**src/rtl/decode_feed_sequencer.sv**
```systemverilog
`default_nettype none
// +----------------------------------------------------------------------------+
// | decode_feed_sequencer                                                      |
// | Buffers fetched instruction/address pairs and issues one per cycle to the  |
// | format decoder; honours downstream stall and pipeline flush.               |
// | Revision: 1.0                                                              |
// +----------------------------------------------------------------------------+
module decode_feed_sequencer #(
  parameter int instructionWidth = 32,
  parameter int addressSize      = 64,
  parameter int depth            = 4,
  parameter int ptrWidth         = 2
) (
  input  logic                        clock_i,
  input  logic                        reset_i,
  input  logic                        flush_i,
  input  logic                        fetchValid_i,
  input  logic [0:instructionWidth-1] instruction_i,
  input  logic [0:addressSize-1]      address_i,
  output logic                        fetchReady_o,
  input  logic                        stall_i,
  output logic                        decodeEnable_o,
  output logic [0:instructionWidth-1] instruction_o,
  output logic [0:addressSize-1]      address_o,
  output logic [ptrWidth:0]           occupancy_o,
  output logic                        empty_o,
  output logic                        full_o
);

  localparam logic [ptrWidth:0]   c_depth   = (ptrWidth + 1)'(depth);
  localparam logic [ptrWidth:0]   c_occ_one = (ptrWidth + 1)'(1);
  localparam logic [ptrWidth-1:0] c_ptr_one = ptrWidth'(1);

  logic [0:instructionWidth-1] r_instr_mem [depth];
  logic [0:addressSize-1]      r_addr_mem  [depth];

  logic [ptrWidth-1:0]         r_wr_ptr;
  logic [ptrWidth-1:0]         r_rd_ptr;
  logic [ptrWidth:0]           r_occupancy;
  logic                        r_decode_enable;
  logic [0:instructionWidth-1] r_instruction;
  logic [0:addressSize-1]      r_address;

  logic w_empty;
  logic w_full;
  logic w_push;
  logic w_pop;

  // Readiness comes from the occupancy register alone; a same-cycle pop
  // never frees a slot for the word offered in that cycle.
  assign w_empty = (r_occupancy == '0);
  assign w_full  = (r_occupancy == c_depth);
  assign w_push  = fetchValid_i & ~w_full & ~flush_i;
  assign w_pop   = ~w_empty & ~stall_i & ~flush_i;

  assign fetchReady_o   = ~w_full;
  assign empty_o        = w_empty;
  assign full_o         = w_full;
  assign occupancy_o    = r_occupancy;
  assign decodeEnable_o = r_decode_enable;
  assign instruction_o  = r_instruction;
  assign address_o      = r_address;

  always_ff @(posedge clock_i) begin
    if (w_push) begin
      r_instr_mem[r_wr_ptr] <= instruction_i;
      r_addr_mem[r_wr_ptr]  <= address_i;
    end
  end

  always_ff @(posedge clock_i or negedge reset_i) begin
    if (!reset_i) begin
      r_wr_ptr    <= '0;
      r_rd_ptr    <= '0;
      r_occupancy <= '0;
    end else if (flush_i) begin
      r_wr_ptr    <= '0;
      r_rd_ptr    <= '0;
      r_occupancy <= '0;
    end else begin
      if (w_push) begin
        r_wr_ptr <= r_wr_ptr + c_ptr_one;
      end
      if (w_pop) begin
        r_rd_ptr <= r_rd_ptr + c_ptr_one;
      end
      if (w_push && !w_pop) begin
        r_occupancy <= r_occupancy + c_occ_one;
      end else if (!w_push && w_pop) begin
        r_occupancy <= r_occupancy - c_occ_one;
      end
    end
  end

  // Flush only drops the enable; data outputs keep their last issued value.
  always_ff @(posedge clock_i or negedge reset_i) begin
    if (!reset_i) begin
      r_decode_enable <= 1'b0;
      r_instruction   <= '0;
      r_address       <= '0;
    end else begin
      r_decode_enable <= w_pop;
      if (w_pop) begin
        r_instruction <= r_instr_mem[r_rd_ptr];
        r_address     <= r_addr_mem[r_rd_ptr];
      end
    end
  end

endmodule
`default_nettype wire

```
**config.mk**
```make
export PLATFORM = ihp-sg13g2
export DESIGN_NAME = decode_feed_sequencer
export DESIGN_NICKNAME = d
export VERILOG_FILES = /design/src/rtl/decode_feed_sequencer.sv
export SDC_FILE = /design/constraint.sdc
export NUM_CORES = 1
export LEC_CHECK = 0
export BUFFER_PORTS_ARGS = -buffer_cell sg13g2_buf_2
export CAP_MARGIN = 20
export CORE_AREA = 35 35 367 370
export DETAILED_ROUTE_END_ITERATION = 16
export DIE_AREA = 0 0 402 405
export SYNTH_ARGS = -nofsm -noshare
export SYNTH_HDL_FRONTEND = slang
export SYNTH_SLANG_ARGS = --single-unit
export TNS_END_PERCENT = 100
```
**constraint.sdc**
```tcl
create_clock -name clock_i -period 1.4 [get_ports clock_i]
set_clock_uncertainty 0.05 [all_clocks]
set_input_delay 0.14 -clock clock_i [delete_from_list [all_inputs] [get_ports clock_i]]
set_output_delay 0.14 -clock clock_i [all_outputs]
set_load 0.01 [all_outputs]
```
# Yosys cells after proc, flatten, opt, wreduce, memory -nomap -nowiden
# Memories as Yosys holds them, arrays and structs flattened. A register that Yosys moved wholly into a read port is not among the register bits.
# Index checks and enable logic that the tools add are counted.
[word_totals] reg_bits=8 ramBits=384 input_bits=101 out_inout_bits=103 word_cells=38 memories=2
[classes] n_addsub=4 eq_ne=1 n_mux=9 bitwise=8 reduce_logical=10
[mem_list] name="r_addr_mem" depth=4 width=64 read_ports=1 rd_ports_with_merged_regs=1 write_ports=1 line="35" source="logic [0:addressSize-1] r_addr_mem [depth];"
[mem_list] name="r_instr_mem" depth=4 width=32 read_ports=1 rd_ports_with_merged_regs=1 write_ports=1 line="34" source="logic [0:instructionWidth-1] r_instr_mem [depth];"
[ops] operator="3-bit two-way mux" n=3
[ops] operator="2-bit two-way mux" n=4
[ops] operator="2-bit by 1-bit adder with 2-bit output (second input constant)" n=2
[ops] operator="1-bit AND" n=4
[ops] operator="1-bit zero test" n=4
[ops] operator="1-bit inverter" n=4
[ops] operator="2-bit nonzero test" n=2
[ops] operator="3-bit by 1-bit adder with 3-bit output (second input constant)" n=1
[ops] operator="3-bit equality test (second input constant)" n=1
[ops] operator="3-bit zero test" n=1
[ops] operator="3-bit nonzero test" n=1
[ops] operator="3-bit by 1-bit subtractor with 3-bit output (second input constant)" n=1
[ops] operator="1-bit logical AND" n=2
[ops] operator="1-bit two-way mux" n=2

# Depth between registers and ports, before layout
# Gate-level depths: netlist of the first run.
[depth] word_depth=9 depth_mapped=10 mapped_depth_nobuf=5

# Least setup slack after synthesis of the first run
# Ideal clock, no wire load.
[synth_path] path_type="reg2reg" start="register r_occupancy[1] (netlist: occupancy_o[1])" end="memory r_addr_mem[0][23] (netlist bit)" setup_time_ns=0.122 arrival_time_ns=1.103 required_ns=1.228 path_slack_ns=0.125 path_stages_with_launch=11 n_path_buf=5 synth_period_minus_slack_ns=1.275 cell_sequence="dfrbpq_1 -> buf_8 -> nor2_1 -> and2_1 -> buf_8 -> inv_8 -> and4_1 -> buf_8 -> buf_16 -> buf_8 -> mux2_1"
[synth_between] elab_chain_cells=6
[synth_lines] element="start, declared" line="39" source="logic [ptrWidth:0] r_occupancy;"
[synth_lines] element="start signal, assigned" line="88" source="r_occupancy <= r_occupancy + c_occ_one;"
[synth_lines] element="start signal, assigned" line="90" source="r_occupancy <= r_occupancy - c_occ_one;"
[synth_lines] element="3-bit equality test" line="52" source="assign w_full = (r_occupancy == c_depth);"
[synth_lines] element="named net full_o" line="27" source="output logic full_o"
[synth_lines] element="1-bit inverter"
[synth_lines] element="named net fetchReady_o" line="20" source="output logic fetchReady_o,"
[synth_lines] element="1-bit AND (2 in a row)" line="53" source="assign w_push = fetchValid_i & ~w_full & ~flush_i;"
[synth_lines] element="1-bit two-way mux" line="65" source="if (w_push) begin"
[synth_lines] element="1-bit two-way mux (not written as such)" line="67" source="r_addr_mem[r_wr_ptr] <= address_i;"
[synth_lines] element="end, declared" line="35"
# The timed path passes the listed nets, and every way through them passes these cells.

# Worst setup path after layout of the first run
[layout_path] start="input port flush_i" end="memory r_addr_mem[1][15] (netlist bit)"
[layout_between] elab_chain_cells=4
[layout_lines] element="start, declared" line="16" source="input logic flush_i,"
[layout_lines] element="1-bit inverter" line="53"
[layout_lines] element="1-bit AND" line="53"
[layout_lines] element="1-bit two-way mux" line="65"
[layout_lines] element="1-bit two-way mux (not written as such)" line="67"
# Every way passes these cells.

==> reports/results.tsv, run 1 <==
stage	metric	value	unit
outcome	status	finished with violations	
outcome	failing checks	max-fanout violations	
timing	Fin. Hold Viols	0	
cts	CTS tree	built	
cts	CTS Root Cell	buf_16	
routing	Remaining DRCs	0	
layout	Layout area overhead	28.53	%
timing	RSZ-0062 raised after global routing	no	
routing	final WL	72.54	mm
floorplan	Well Taps	0	
layout	fillers	5935	
synthesis	most frequent cell after synthesis	dfrbpq_1	
synthesis	Mapped Area	0.03827	sq mm
synthesis	Mapped Cells	1198	
worst_setup_path	kind of critical path	input pin to register	
grt	first-pass GRT wire length	107.1	mm
synthesis	cell taking the most area after synthesis	dfrbpq_1	
floorplan	core area	0.1091	sq mm
timing	max_slew headroom	0.8782	
worst_setup_path	Crit. End Element	register	
grt	gr usage total	0.05774	
floorplan	die area	0.1628	sq mm
synthesis	synth warn	1	
layout	Non-Filler Instances	2044	
worst_setup_path	type of origin of the critical path	input pin	
synthesis	syn_area_per_cell	31.94	sq um
place	routability cong.	0.5225	
worst_setup_path	CP arrival	1.52	ns
routing	Metal3 WL	33.62	mm
worst_setup_path	register-to-register setup slack	0.09	ns
synthesis	sequential-to-total area share from yosys stat	0.6247	
floorplan	I/O pin count	204	
layout	area of the multi-input gates	0.01283	sq mm
timing	fin crit period	1.372	ns
routing	drt first pass iters	4	
grt	largest net degree at the start of global routing	17	
timing	Worst-Margin Slew	0.3054	ns
power	total power draw	43.63	mW
power	VDD IR-drop max	0.009700	V
routing	vias	11629	
floorplan	initial core utilization	0.3508	
timing	Tcrit/Tclk final	0.9796	
timing	Final Max Tran Viols	0	
cts	clock-pin transition on the worst setup and hold timing paths	0.02	ns
synthesis	Main synth FF type	dfrbpq_1	
routing	Metal2 WL	38.70	mm
place	dpl hpwl	55.06	mm
timing	Setup-failing EPs final	0	
floorplan	Die W	402	um
place	number of port buffers	203	
layout	share of post-route cells with drive strength above 1	0.1992	
worst_hold_path	hold crit path type	input pin to register	
cts	worst skew pair latency	0.37	ns
job	MaxCap Viol Count	0	
cts	CTS buffer count	78	
cts	H-Tree Depth	4	
routing	routed len/inst	35.49	um
synthesis	top post-synthesis cells by count	dfrbpq_1 (488), mux2_1 (480), mux4_1 (96), buf_8 (26), buf_4 (22)	
floorplan	Rows	87	
routing	remaining antenna violation count	0	
grt	antenna violations before repair	0	
power	Leakage	4171	nW
cts	# clock sinks	488	
grt	vias in the first global route	13454	
power	PD cells	887.0	mW/mm^2
worst_setup_path	Worst Path Max Fanout	8	
synthesis	Distinct cells, synth	30	
timing	max-fanout violation count	2	
routing	Metal4 WL	218	um
worst_setup_path	Worst Path Required	1.54	ns
place	placed cell count	1862	
synthesis	Yosys top cell area share	0.6247	
grt	total gr overflow	0	
routing	Detailed Route Iter0 Violations	368	
layout	sequential cell area	0.02391	sq mm
timing	Fmax	0.7291	GHz
synthesis	flop and latch count out of synthesis	488	
cts	Clock Tree Buf Depth	3	
floorplan	Die Y	405	um
timing	Final TNS setup	0	ns
layout	layout net count	2143	
synthesis	ranking of synthesized cells by area	dfrbpq_1 (62%), mux2_1 (23%), mux4_1 (9.6%), buf_8 (1.6%), buf_4 (0.83%)	
routing	Vias/cell	5.689	
==> worst max-delay path, stage by stage <==
cell and delay, ns:
dlygate4sd3_1 0.36, buf_2 0.10, buf_2 0.13, nor4_2 0.21, buf_8 0.15, buf_1 0.21
mux2_1 0.21
==> flip-flops by register name, indices dropped and copies added (netlist names) <==
| signal | flops |
|---|---|
| decodeEnable_o | 1 |
| instruction_o | 32 |
| r_rd_ptr | 2 |
| occupancy_o | 3 |
| address_o | 64 |
| r_addr_mem | 256 |
| r_wr_ptr | 2 |
| r_instr_mem | 128 |
==> report_power, final <==
group / total (mW) / switching [mW] / internal, mW
clock: 12.6 / 4.23 / 8.40
sequential: 25.3 / 1.34 / 23.9
combinational: 5.71 / 2.07 / 3.64
==> final timing paths <==
check / end / startpoint / cells after the start
setup / recovery: r_addr_mem[1][15]$_DFFE_PP_ / flush_i / 7
hold / removal: r_wr_ptr[1]$_DFFE_PN0P_ / fetchValid_i / 4
setup reg to reg: r_addr_mem[1][15]$_DFFE_PP_ / occupancy_o[0]$_DFFE_PN0P_ / 6
hold reg to reg: address_o[13]$_DFFE_PN0P_ / address_o[13]$_DFFE_PN0P_ / 1
max in group asynchronous: instruction_o[5]$_DFFE_PN0P_ / reset_i / 5
min in group asynchronous: instruction_o[29]$_DFFE_PN0P_ / reset_i / 3
==> routing by layer <==
metal,track usage,part of all wire,vias to the layer above
Metal5,0,0,-
Metal4,0,0.0030,2
Metal3,0.09905,0.46,41
Metal2,0.1348,0.53,5313
Metal1,-,-,6273
==> repair_timing <==
item,4_1_cts,5_1_grt
endpoints found under the hold margin,387,3
hold buffers,97,2
resized for setup,0,5
pin swaps,1,0
gates cloned,0,0
endpoints found under the setup margin,94,44
setup buffers,1,0
==> layout by cell type, fill, tap and decap left out, drive strengths merged, types with 3 or more instances in the layout <==
| cell | count |
|---|---|
| a21oi | 3 |
| buf | 448 |
| dfrbpq | 488 |
| dlygate4sd3 | 99 |
| inv | 4 |
| mux2 | 480 |
| mux4 | 96 |
| nor2 | 9 |
| nor2b | 4 |
| nor3 | 4 |
| o21ai | 7 |
| tiehi | 384 |
| xnor2 | 3 |
==> cell type report <==
type | count | share of cell area
Antenna cell | 1 | 0.0001107
Clock buffer | 81 | 0.07470
Inverter | 4 | 0.0007009
Multi-Input combinational cell | 620 | 0.2608
Sequential cell | 488 | 0.4861
Tie cell | 384 | 0.05666
Timing Repair Buffer | 466 | 0.1210
==> cells by family after synthesis <==
logic type	count (synthesis)	synth area share
AO/OA/AOI/OAI	12	0.002986
XOR/XNOR	3	0.001138
buffers and inverters	89	0.04016
flip-flops	488	0.6247
multiplexers	576	0.3232
other	1	0.0001897
AND/OR/NAND/NOR	29	0.007634
==> stage by stage <==
stage | hold slack (ns) | area (sq um) | setup WS, ns | util
6_report | 0.1393 | 49180 | 0.02849 | 0.4509
5_1_grt | 0.05584 | 49180 | 0.001853 | 0.4509
4_1_cts | 0.01983 | 49130 | 0.01381 | 0.4504
3_5_place_dp | 0.2554 | 43860 | -0.1849 | 0.4021
3_3_place_gp | 0.2491 | 43860 | -0.1916 | 0.4021
2_1_floorplan | 0.1870 | 41050 | 0.1249 | -
(Power assumes the default switching activity.)
==> inputs of run 2 (changes only) <==
GPL_TIMING_DRIVEN = 0   (was not set)
==> reports/results.tsv, run 2 (synthesized netlist as in run 1, its figures left out) <==
stage	metric	value	unit	change
power	VDD IR-drop max	0.01315	V	+36%
grt	gr usage total	0.06768		+0.009944
cts	H-Tree Depth	4		unchanged
routing	routed len/inst	40.45	um	+14%
grt	vias in the first global route	13866		+3.1%
floorplan	I/O pin count	204		unchanged
power	internal power	36.09	mW	+0.31%
cts	worst skew pair latency	0.33	ns	-0.04 ns
worst_setup_path	Worst Path Required	1.56	ns	+0.02 ns
layout	Reg with most FFs	r_addr_mem		
floorplan	Die Y	405	um	unchanged
worst_setup_path	kind of critical path	register to register		
timing	Setup-failing EPs final	0		unchanged
cts	# clock sinks	488		unchanged
layout	fillers	5884		-0.86%
timing	Final Max Tran Viols	0		unchanged
routing	final WL	85.02	mm	+17%
layout	sequential cell area	0.02391	sq mm	about the same
floorplan	Rows	87		unchanged
cts	CTS tree	built		
place	dpl hpwl	64.22	mm	+17%
layout	area of the multi-input gates	0.01283	sq mm	unchanged
worst_setup_path	Worst Path Max Fanout	5		-3
timing	Tcrit/Tclk final	0.9868		+0.007192
cts	CTS Root Cell	buf_16		
place	routability cong.	0.5197		-0.54%
floorplan	die area	0.1628	sq mm	unchanged
job	MaxCap Viol Count	0		unchanged
power	Clk pwr share	0.290		about the same
layout	layout net count	2202		+2.8%
layout	Layout area overhead	32.61	%	
grt	first-pass GRT wire length	120.4	mm	+12%
floorplan	core area	0.1091	sq mm	unchanged
power	Seq pwr share	0.575		-0.005
layout	most frequent cells in the layout	dfrbpq_1 (485), mux2_1 (480), tiehi (384)		
layout	leading cell type in the layout, fill and taps excluded	dfrbpq_1		
routing	Remaining DRCs	0		unchanged
worst_setup_path	register-to-register setup slack	0.02	ns	-0.07 ns
worst_setup_path	type of origin of the critical path	register		
timing	max_slew headroom	0.8629		-0.01531
timing	max-fanout violation count	1		-1
routing	vias	12096		+4.0%
layout	share of post-route cells with drive strength above 1	0.2117		+0.01249
layout	max reg flops	256		unchanged
cts	clock-pin transition on the worst setup and hold timing paths	0.02	ns	about the same
floorplan	Die W	402	um	unchanged
power	total power draw	43.96	mW	+0.77%
routing	Detailed Route Iter0 Violations	419		+14%
power	Gate power share	0.136		+0.005
routing	Vias/cell	5.755		+1.1%
worst_setup_path	Reg2Reg Depth	11		+5
power	Leakage	4108	nW	-1.5%
power	PD cells	866.3	mW/mm^2	-2.3%
floorplan	initial core utilization	0.3508		unchanged
outcome	status	finished with violations		
layout	Inserted Diodes	0		-1
timing	Fin. Hold Viols	0		unchanged
worst_hold_path	hold path depth	4		unchanged
power	Sw Ratio	0.1789		+0.003748
layout	Finished Core Util	0.4652		+0.01430
place	number of port buffers	203		unchanged
grt	total gr overflow	0		unchanged
worst_hold_path	hold crit path type	input pin to register		
routing	drt first pass iters	4		unchanged
power	Net Switching	7.863	mW	+2.9%
outcome	failing checks	max-fanout violations		
timing	fin crit period	1.382	ns	+0.01007 ns
cts	Clock Tree Buf Depth	3		unchanged
cts	CTS buffer count	78		unchanged
worst_setup_path	CP arrival	1.54	ns	+0.02 ns
worst_setup_path	Crit. End Element	register		
timing	Fmax	0.7238	GHz	-0.73%
floorplan	Well Taps	0		unchanged
grt	largest net degree at the start of global routing	17		unchanged
routing	remaining antenna violation count	0		unchanged
timing	RSZ-0062 raised after global routing	yes		
timing	Worst-Margin Slew	0.3437	ns	+0.03838 ns
grt	antenna violations before repair	1		+1
[run 2: path summary, 6_finish.rpt]
check / from / endpoint
min in group asynchronous: reset_i / address_o[28]$_DFFE_PN0P_
worst max-delay path: occupancy_o[2]$_DFFE_PN0P_ / r_instr_mem[0][3]$_DFFE_PP_
worst min-delay path: fetchValid_i / r_wr_ptr[1]$_DFFE_PN0P_
worst max register to register: occupancy_o[2]$_DFFE_PN0P_ / r_instr_mem[0][3]$_DFFE_PP_
max in group asynchronous: reset_i / address_o[4]$_DFFE_PN0P_
worst min register to register: instruction_o[13]$_DFFE_PN0P_ / instruction_o[13]$_DFFE_PN0P_
[run 2: power groups by stage]
stage / logic, mW / registers [mW] / clock network (mW)
after floorplan: 3.27 / 25.2 / 0
after global placement: 5.57 / 25.3 / 0
after detailed placement: 5.76 / 25.4 / 0
after CTS: 6.12 / 25.3 / 12.9
after global routing: 6.56 / 25.6 / 13.4
final: 5.97 / 25.3 / 12.7
[run 2: area by class of cell]
cell class / count / area share
inverter: 4 / 0.0006793
tie: 384 / 0.05492
sequential: 488 / 0.4712
timing repair buffer: 442 / 0.1137
buffer: 83 / 0.03425
multi-input combinational: 620 / 0.2528
clock buffer: 81 / 0.07240
[run 2: what timing repair did]
| item | in CTS | in global routing |
|---|---|---|
| endpoints found under the setup margin | 431 | 334 |
| endpoints found under the hold margin | 386 | 4 |
| setup buffers | 32 | 22 |
| pin swaps | 4 | 5 |
| resized for setup | 178 | 38 |
| hold buffers | 96 | 1 |
[run 2: worst max-delay path, cell delays in order (launching register included)]
cell,delay (ns)
dfrbpq_2,0.18
buf_8,0.07
and2_1,0.08
buf_8,0.09
inv_8,0.02
and4_1,0.17
buf_8,0.10
buf_16,0.07
buf_16,0.08
buf_1,0.08
buf_8,0.09
mux2_1,0.16
[run 2: stage by stage]
step	area, sq um	setup TNS [ns]	hold WS (ns)	instances	worst slack [ns]
finish	50750	0	0.05156	2102	0.01842
detailed placement	43560	-253.06	0.2585	1876	-1.094
global route	50750	-1.245	0.01718	2102	-0.05479
floorplan	41050	0	0.1870	1581	0.1249
global placement	42890	-76.65	0.2572	1784	-0.8437
CTS	50300	-0.6544	-0.07846	2084	-0.04345
[run 2: metal layers]
| metal | up-vias | wire length, um | GRT usage |
|---|---|---|---|
| Metal5 | - | 30 | 0 |
| Metal4 | 4 | 113 | 0 |
| Metal3 | 43 | 41020 | 0.1214 |
| Metal2 | 5641 | 43850 | 0.1515 |
| Metal1 | 6408 | - | - |
==> inputs of run 3 (changes only) <==
CORE_AREA = 35 35 332 409   (was 35 35 367 370)
DIE_AREA = 0 0 367 444   (was 0 0 402 405)
SETUP_SLACK_MARGIN = 0.1   (was not set)
==> reports/results.tsv, run 3 (synthesized netlist as in run 1, its figures left out) <==
stage	metric	value	unit	change
timing	Setup-failing EPs final	315		+315
place	DP Worst Slack	-0.9573	ns	+0.1369 ns
grt	total gr overflow	0		unchanged
timing	Final Max Tran Viols	0		unchanged
grt	gr busiest metal	Metal2		
power	Gate power share	0.143		+0.007
layout	most frequent cells in the layout	dfrbpq_1 (487), mux2_1 (480), tiehi (384)		
layout	Inserted Diodes	0		unchanged
worst_hold_path	Worst Hold Launch	stall_i		
job	MaxCap Viol Count	0		unchanged
cts	worst skew pair latency	0.33	ns	about the same
place	placed cell count	1876		unchanged
floorplan	initial core utilization	0.3482		-0.002589
place	dpl hpwl	64.79	mm	+0.89%
routing	final WL	86.71	mm	+2.0%
cts	H-Tree Depth	4		unchanged
grt	antenna violations before repair	0		-1
timing	Worst-Margin Slew	0.2962	ns	-0.04751 ns
floorplan	Rows	98		+13%
timing	Final TNS setup	-9.920	ns	-9.920 ns
floorplan	Die W	367	um	-8.7%
layout	Layout area overhead	43.74	%	
grt	largest net degree at the start of global routing	17		unchanged
timing	max_slew headroom	0.8819		+0.01895
grt	Metal4 Usage GRT	0.0008714		+0.0008714
timing	final worst slack	-0.07112	ns	-0.08954 ns
power	Clk pwr share	0.286		-0.004
timing	Fin. Hold Viols	0		unchanged
place	DP Area	0.04356	sq mm	unchanged
timing	Fmax	0.6798	GHz	-6.1%
layout	max reg flops	256		unchanged
floorplan	I/O pin count	204		unchanged
power	Net Switching	7.909	mW	+0.59%
floorplan	Well Taps	0		unchanged
timing	fin crit period	1.471	ns	+0.08954 ns
grt	gr usage total	0.06868		+0.001002
worst_hold_path	hold crit path type	input pin to register		
timing	max-fanout violation count	1		unchanged
worst_setup_path	kind of critical path	register to register		
grt	Metal2 usage	0.1712		+0.01964
floorplan	Die Y	444	um	+9.6%
worst_setup_path	Worst Path Max Fanout	8		+3
floorplan	die area	0.1629	sq mm	about the same
worst_setup_path	type of origin of the critical path	register		
cts	CTS buffer count	78		unchanged
layout	Reg with most FFs	r_addr_mem		
cts	CTS Root Cell	buf_16		
grt	Metal3 usage	0.1084		-0.01301
power	Leakage	4024	nW	-2.0%
routing	Detailed Route Iter0 Violations	493		+18%
routing	Remaining DRCs	0		unchanged
outcome	status	finished with violations		
cts	clock-pin transition on the worst setup and hold timing paths	0.02	ns	about the same
outcome	failing checks	max-fanout violations, negative setup slack		
power	PD cells	805.6	mW/mm^2	-7.0%
layout	layout net count	2265		+2.9%
routing	remaining antenna violation count	0		unchanged
routing	routed len/inst	40.05	um	-0.98%
layout	Non-Filler Instances	2165		+3.0%
timing	RSZ-0062 raised after global routing	yes		
worst_setup_path	CP startpoint	occupancy_o[1]$_DFFE_PN0P_		
power	VDD IR-drop max	0.01269	V	-3.5%
worst_setup_path	Worst Path Required	1.56	ns	about the same
layout	Final Instance Area	0.05501	sq mm	+8.4%
routing	drt first pass iters	4		unchanged
timing	Tcrit/Tclk final	1.051		+0.06396
worst_setup_path	register-to-register setup slack	-0.07	ns	-0.09 ns
cts	# clock sinks	488		unchanged
routing	Vias/cell	5.686		-1.2%
worst_setup_path	R2R Path Start	occupancy_o[1]$_DFFE_PN0P_		
grt	vias in the first global route	13810		-0.40%
layout	leading cell type in the layout, fill and taps excluded	dfrbpq_1		
cts	Clock Tree Buf Depth	3		unchanged
power	internal power	36.40	mW	+0.85%
place	routability cong.	0.5172		-0.48%
routing	vias	12311		+1.8%
worst_setup_path	Crit. End Element	register		
place	number of port buffers	203		unchanged
floorplan	core area	0.1099	sq mm	+0.74%
grt	first-pass GRT wire length	121.9	mm	+1.2%
layout	share of post-route cells with drive strength above 1	0.2439		+0.03218
worst_setup_path	CP arrival	1.63	ns	+0.09 ns
power	Seq pwr share	0.571		-0.004
cts	CTS tree	built		
power	Sw Ratio	0.1785		-0.0003783
==> run 3: cell types whose count changed in the layout (fill, tap and decap cells not counted), sizes merged <==
cell	before	now
buf	509	571
dlygate4sd3	97	98
==> run 3: stage by stage <==
step                      hold WS (ns)    util  total power [mW]
after floorplan                 0.1870       -             28.48
after detailed placement        0.2586  0.3964             31.17
after CTS                      0.01550  0.4853             44.51
after global placement          0.2572  0.3903             30.88
after global routing           0.03028  0.5006             45.85
final                          0.09610  0.5006             44.31
==> run 3: power by group through the flow <==
stage | sequential [mW] | clock, mW | combinational [mW]
2_1_floorplan | 25.2 | 0 | 3.27
5_1_grt | 25.6 | 13.3 | 6.91
3_3_place_gp | 25.3 | 0 | 5.56
3_5_place_dp | 25.4 | 0 | 5.74
4_1_cts | 25.3 | 12.8 | 6.35
6_report | 25.3 | 12.7 | 6.34
==> run 3: timing repair <==
item	CTS	global route
setup buffers	67	43
hold buffers	98	0
hold endpoints to repair	386	0
pin swaps	4	2
cloned	0	0
endpoints found under the setup margin	484	466
resized for setup	389	84
==> run 3: layout make-up <==
type / count / area, sq um
inverter: 4 / 34.47
tie: 384 / 2787
sequential: 488 / 23910
timing repair buffer: 503 / 9199
fill: 5608 / 54880
multi-input combinational: 620 / 12830
clock buffer: 81 / 3674
buffer: 85 / 2576
==> run 3: per-layer routing <==
layer | vias up | routed length (um)
Metal1 | 6535 | -
Metal2 | 5702 | 49280
Metal3 | 74 | 36830
Metal4 | 0 | 597
Metal5 | - | 0
==> run 3: worst max-delay path, stage by stage (launching register included) <==
cell      delay [ns]
dfrbpq_2        0.19
buf_8           0.07
buf_16          0.06
nor2_2          0.02
and2_1          0.08
buf_8           0.09
inv_8           0.02
and4_1          0.17
buf_8           0.10
buf_16          0.08
buf_16          0.08
buf_16          0.08
buf_16          0.07
mux2_1          0.16
==> run 3: path summary, 6_finish.rpt <==
path | endpoint | cells after the start
worst max register to register | r_addr_mem[0][40]$_DFFE_PP_ | 13
worst min-delay path | r_rd_ptr[0]$_DFFE_PN0P_ | 5
worst max-delay path | r_addr_mem[0][40]$_DFFE_PP_ | 13
worst min register to register | address_o[11]$_DFFE_PN0P_ | 1
min in group asynchronous | instruction_o[31]$_DFFE_PN0P_ | 2
max in group asynchronous | address_o[26]$_DFFE_PN0P_ | 4
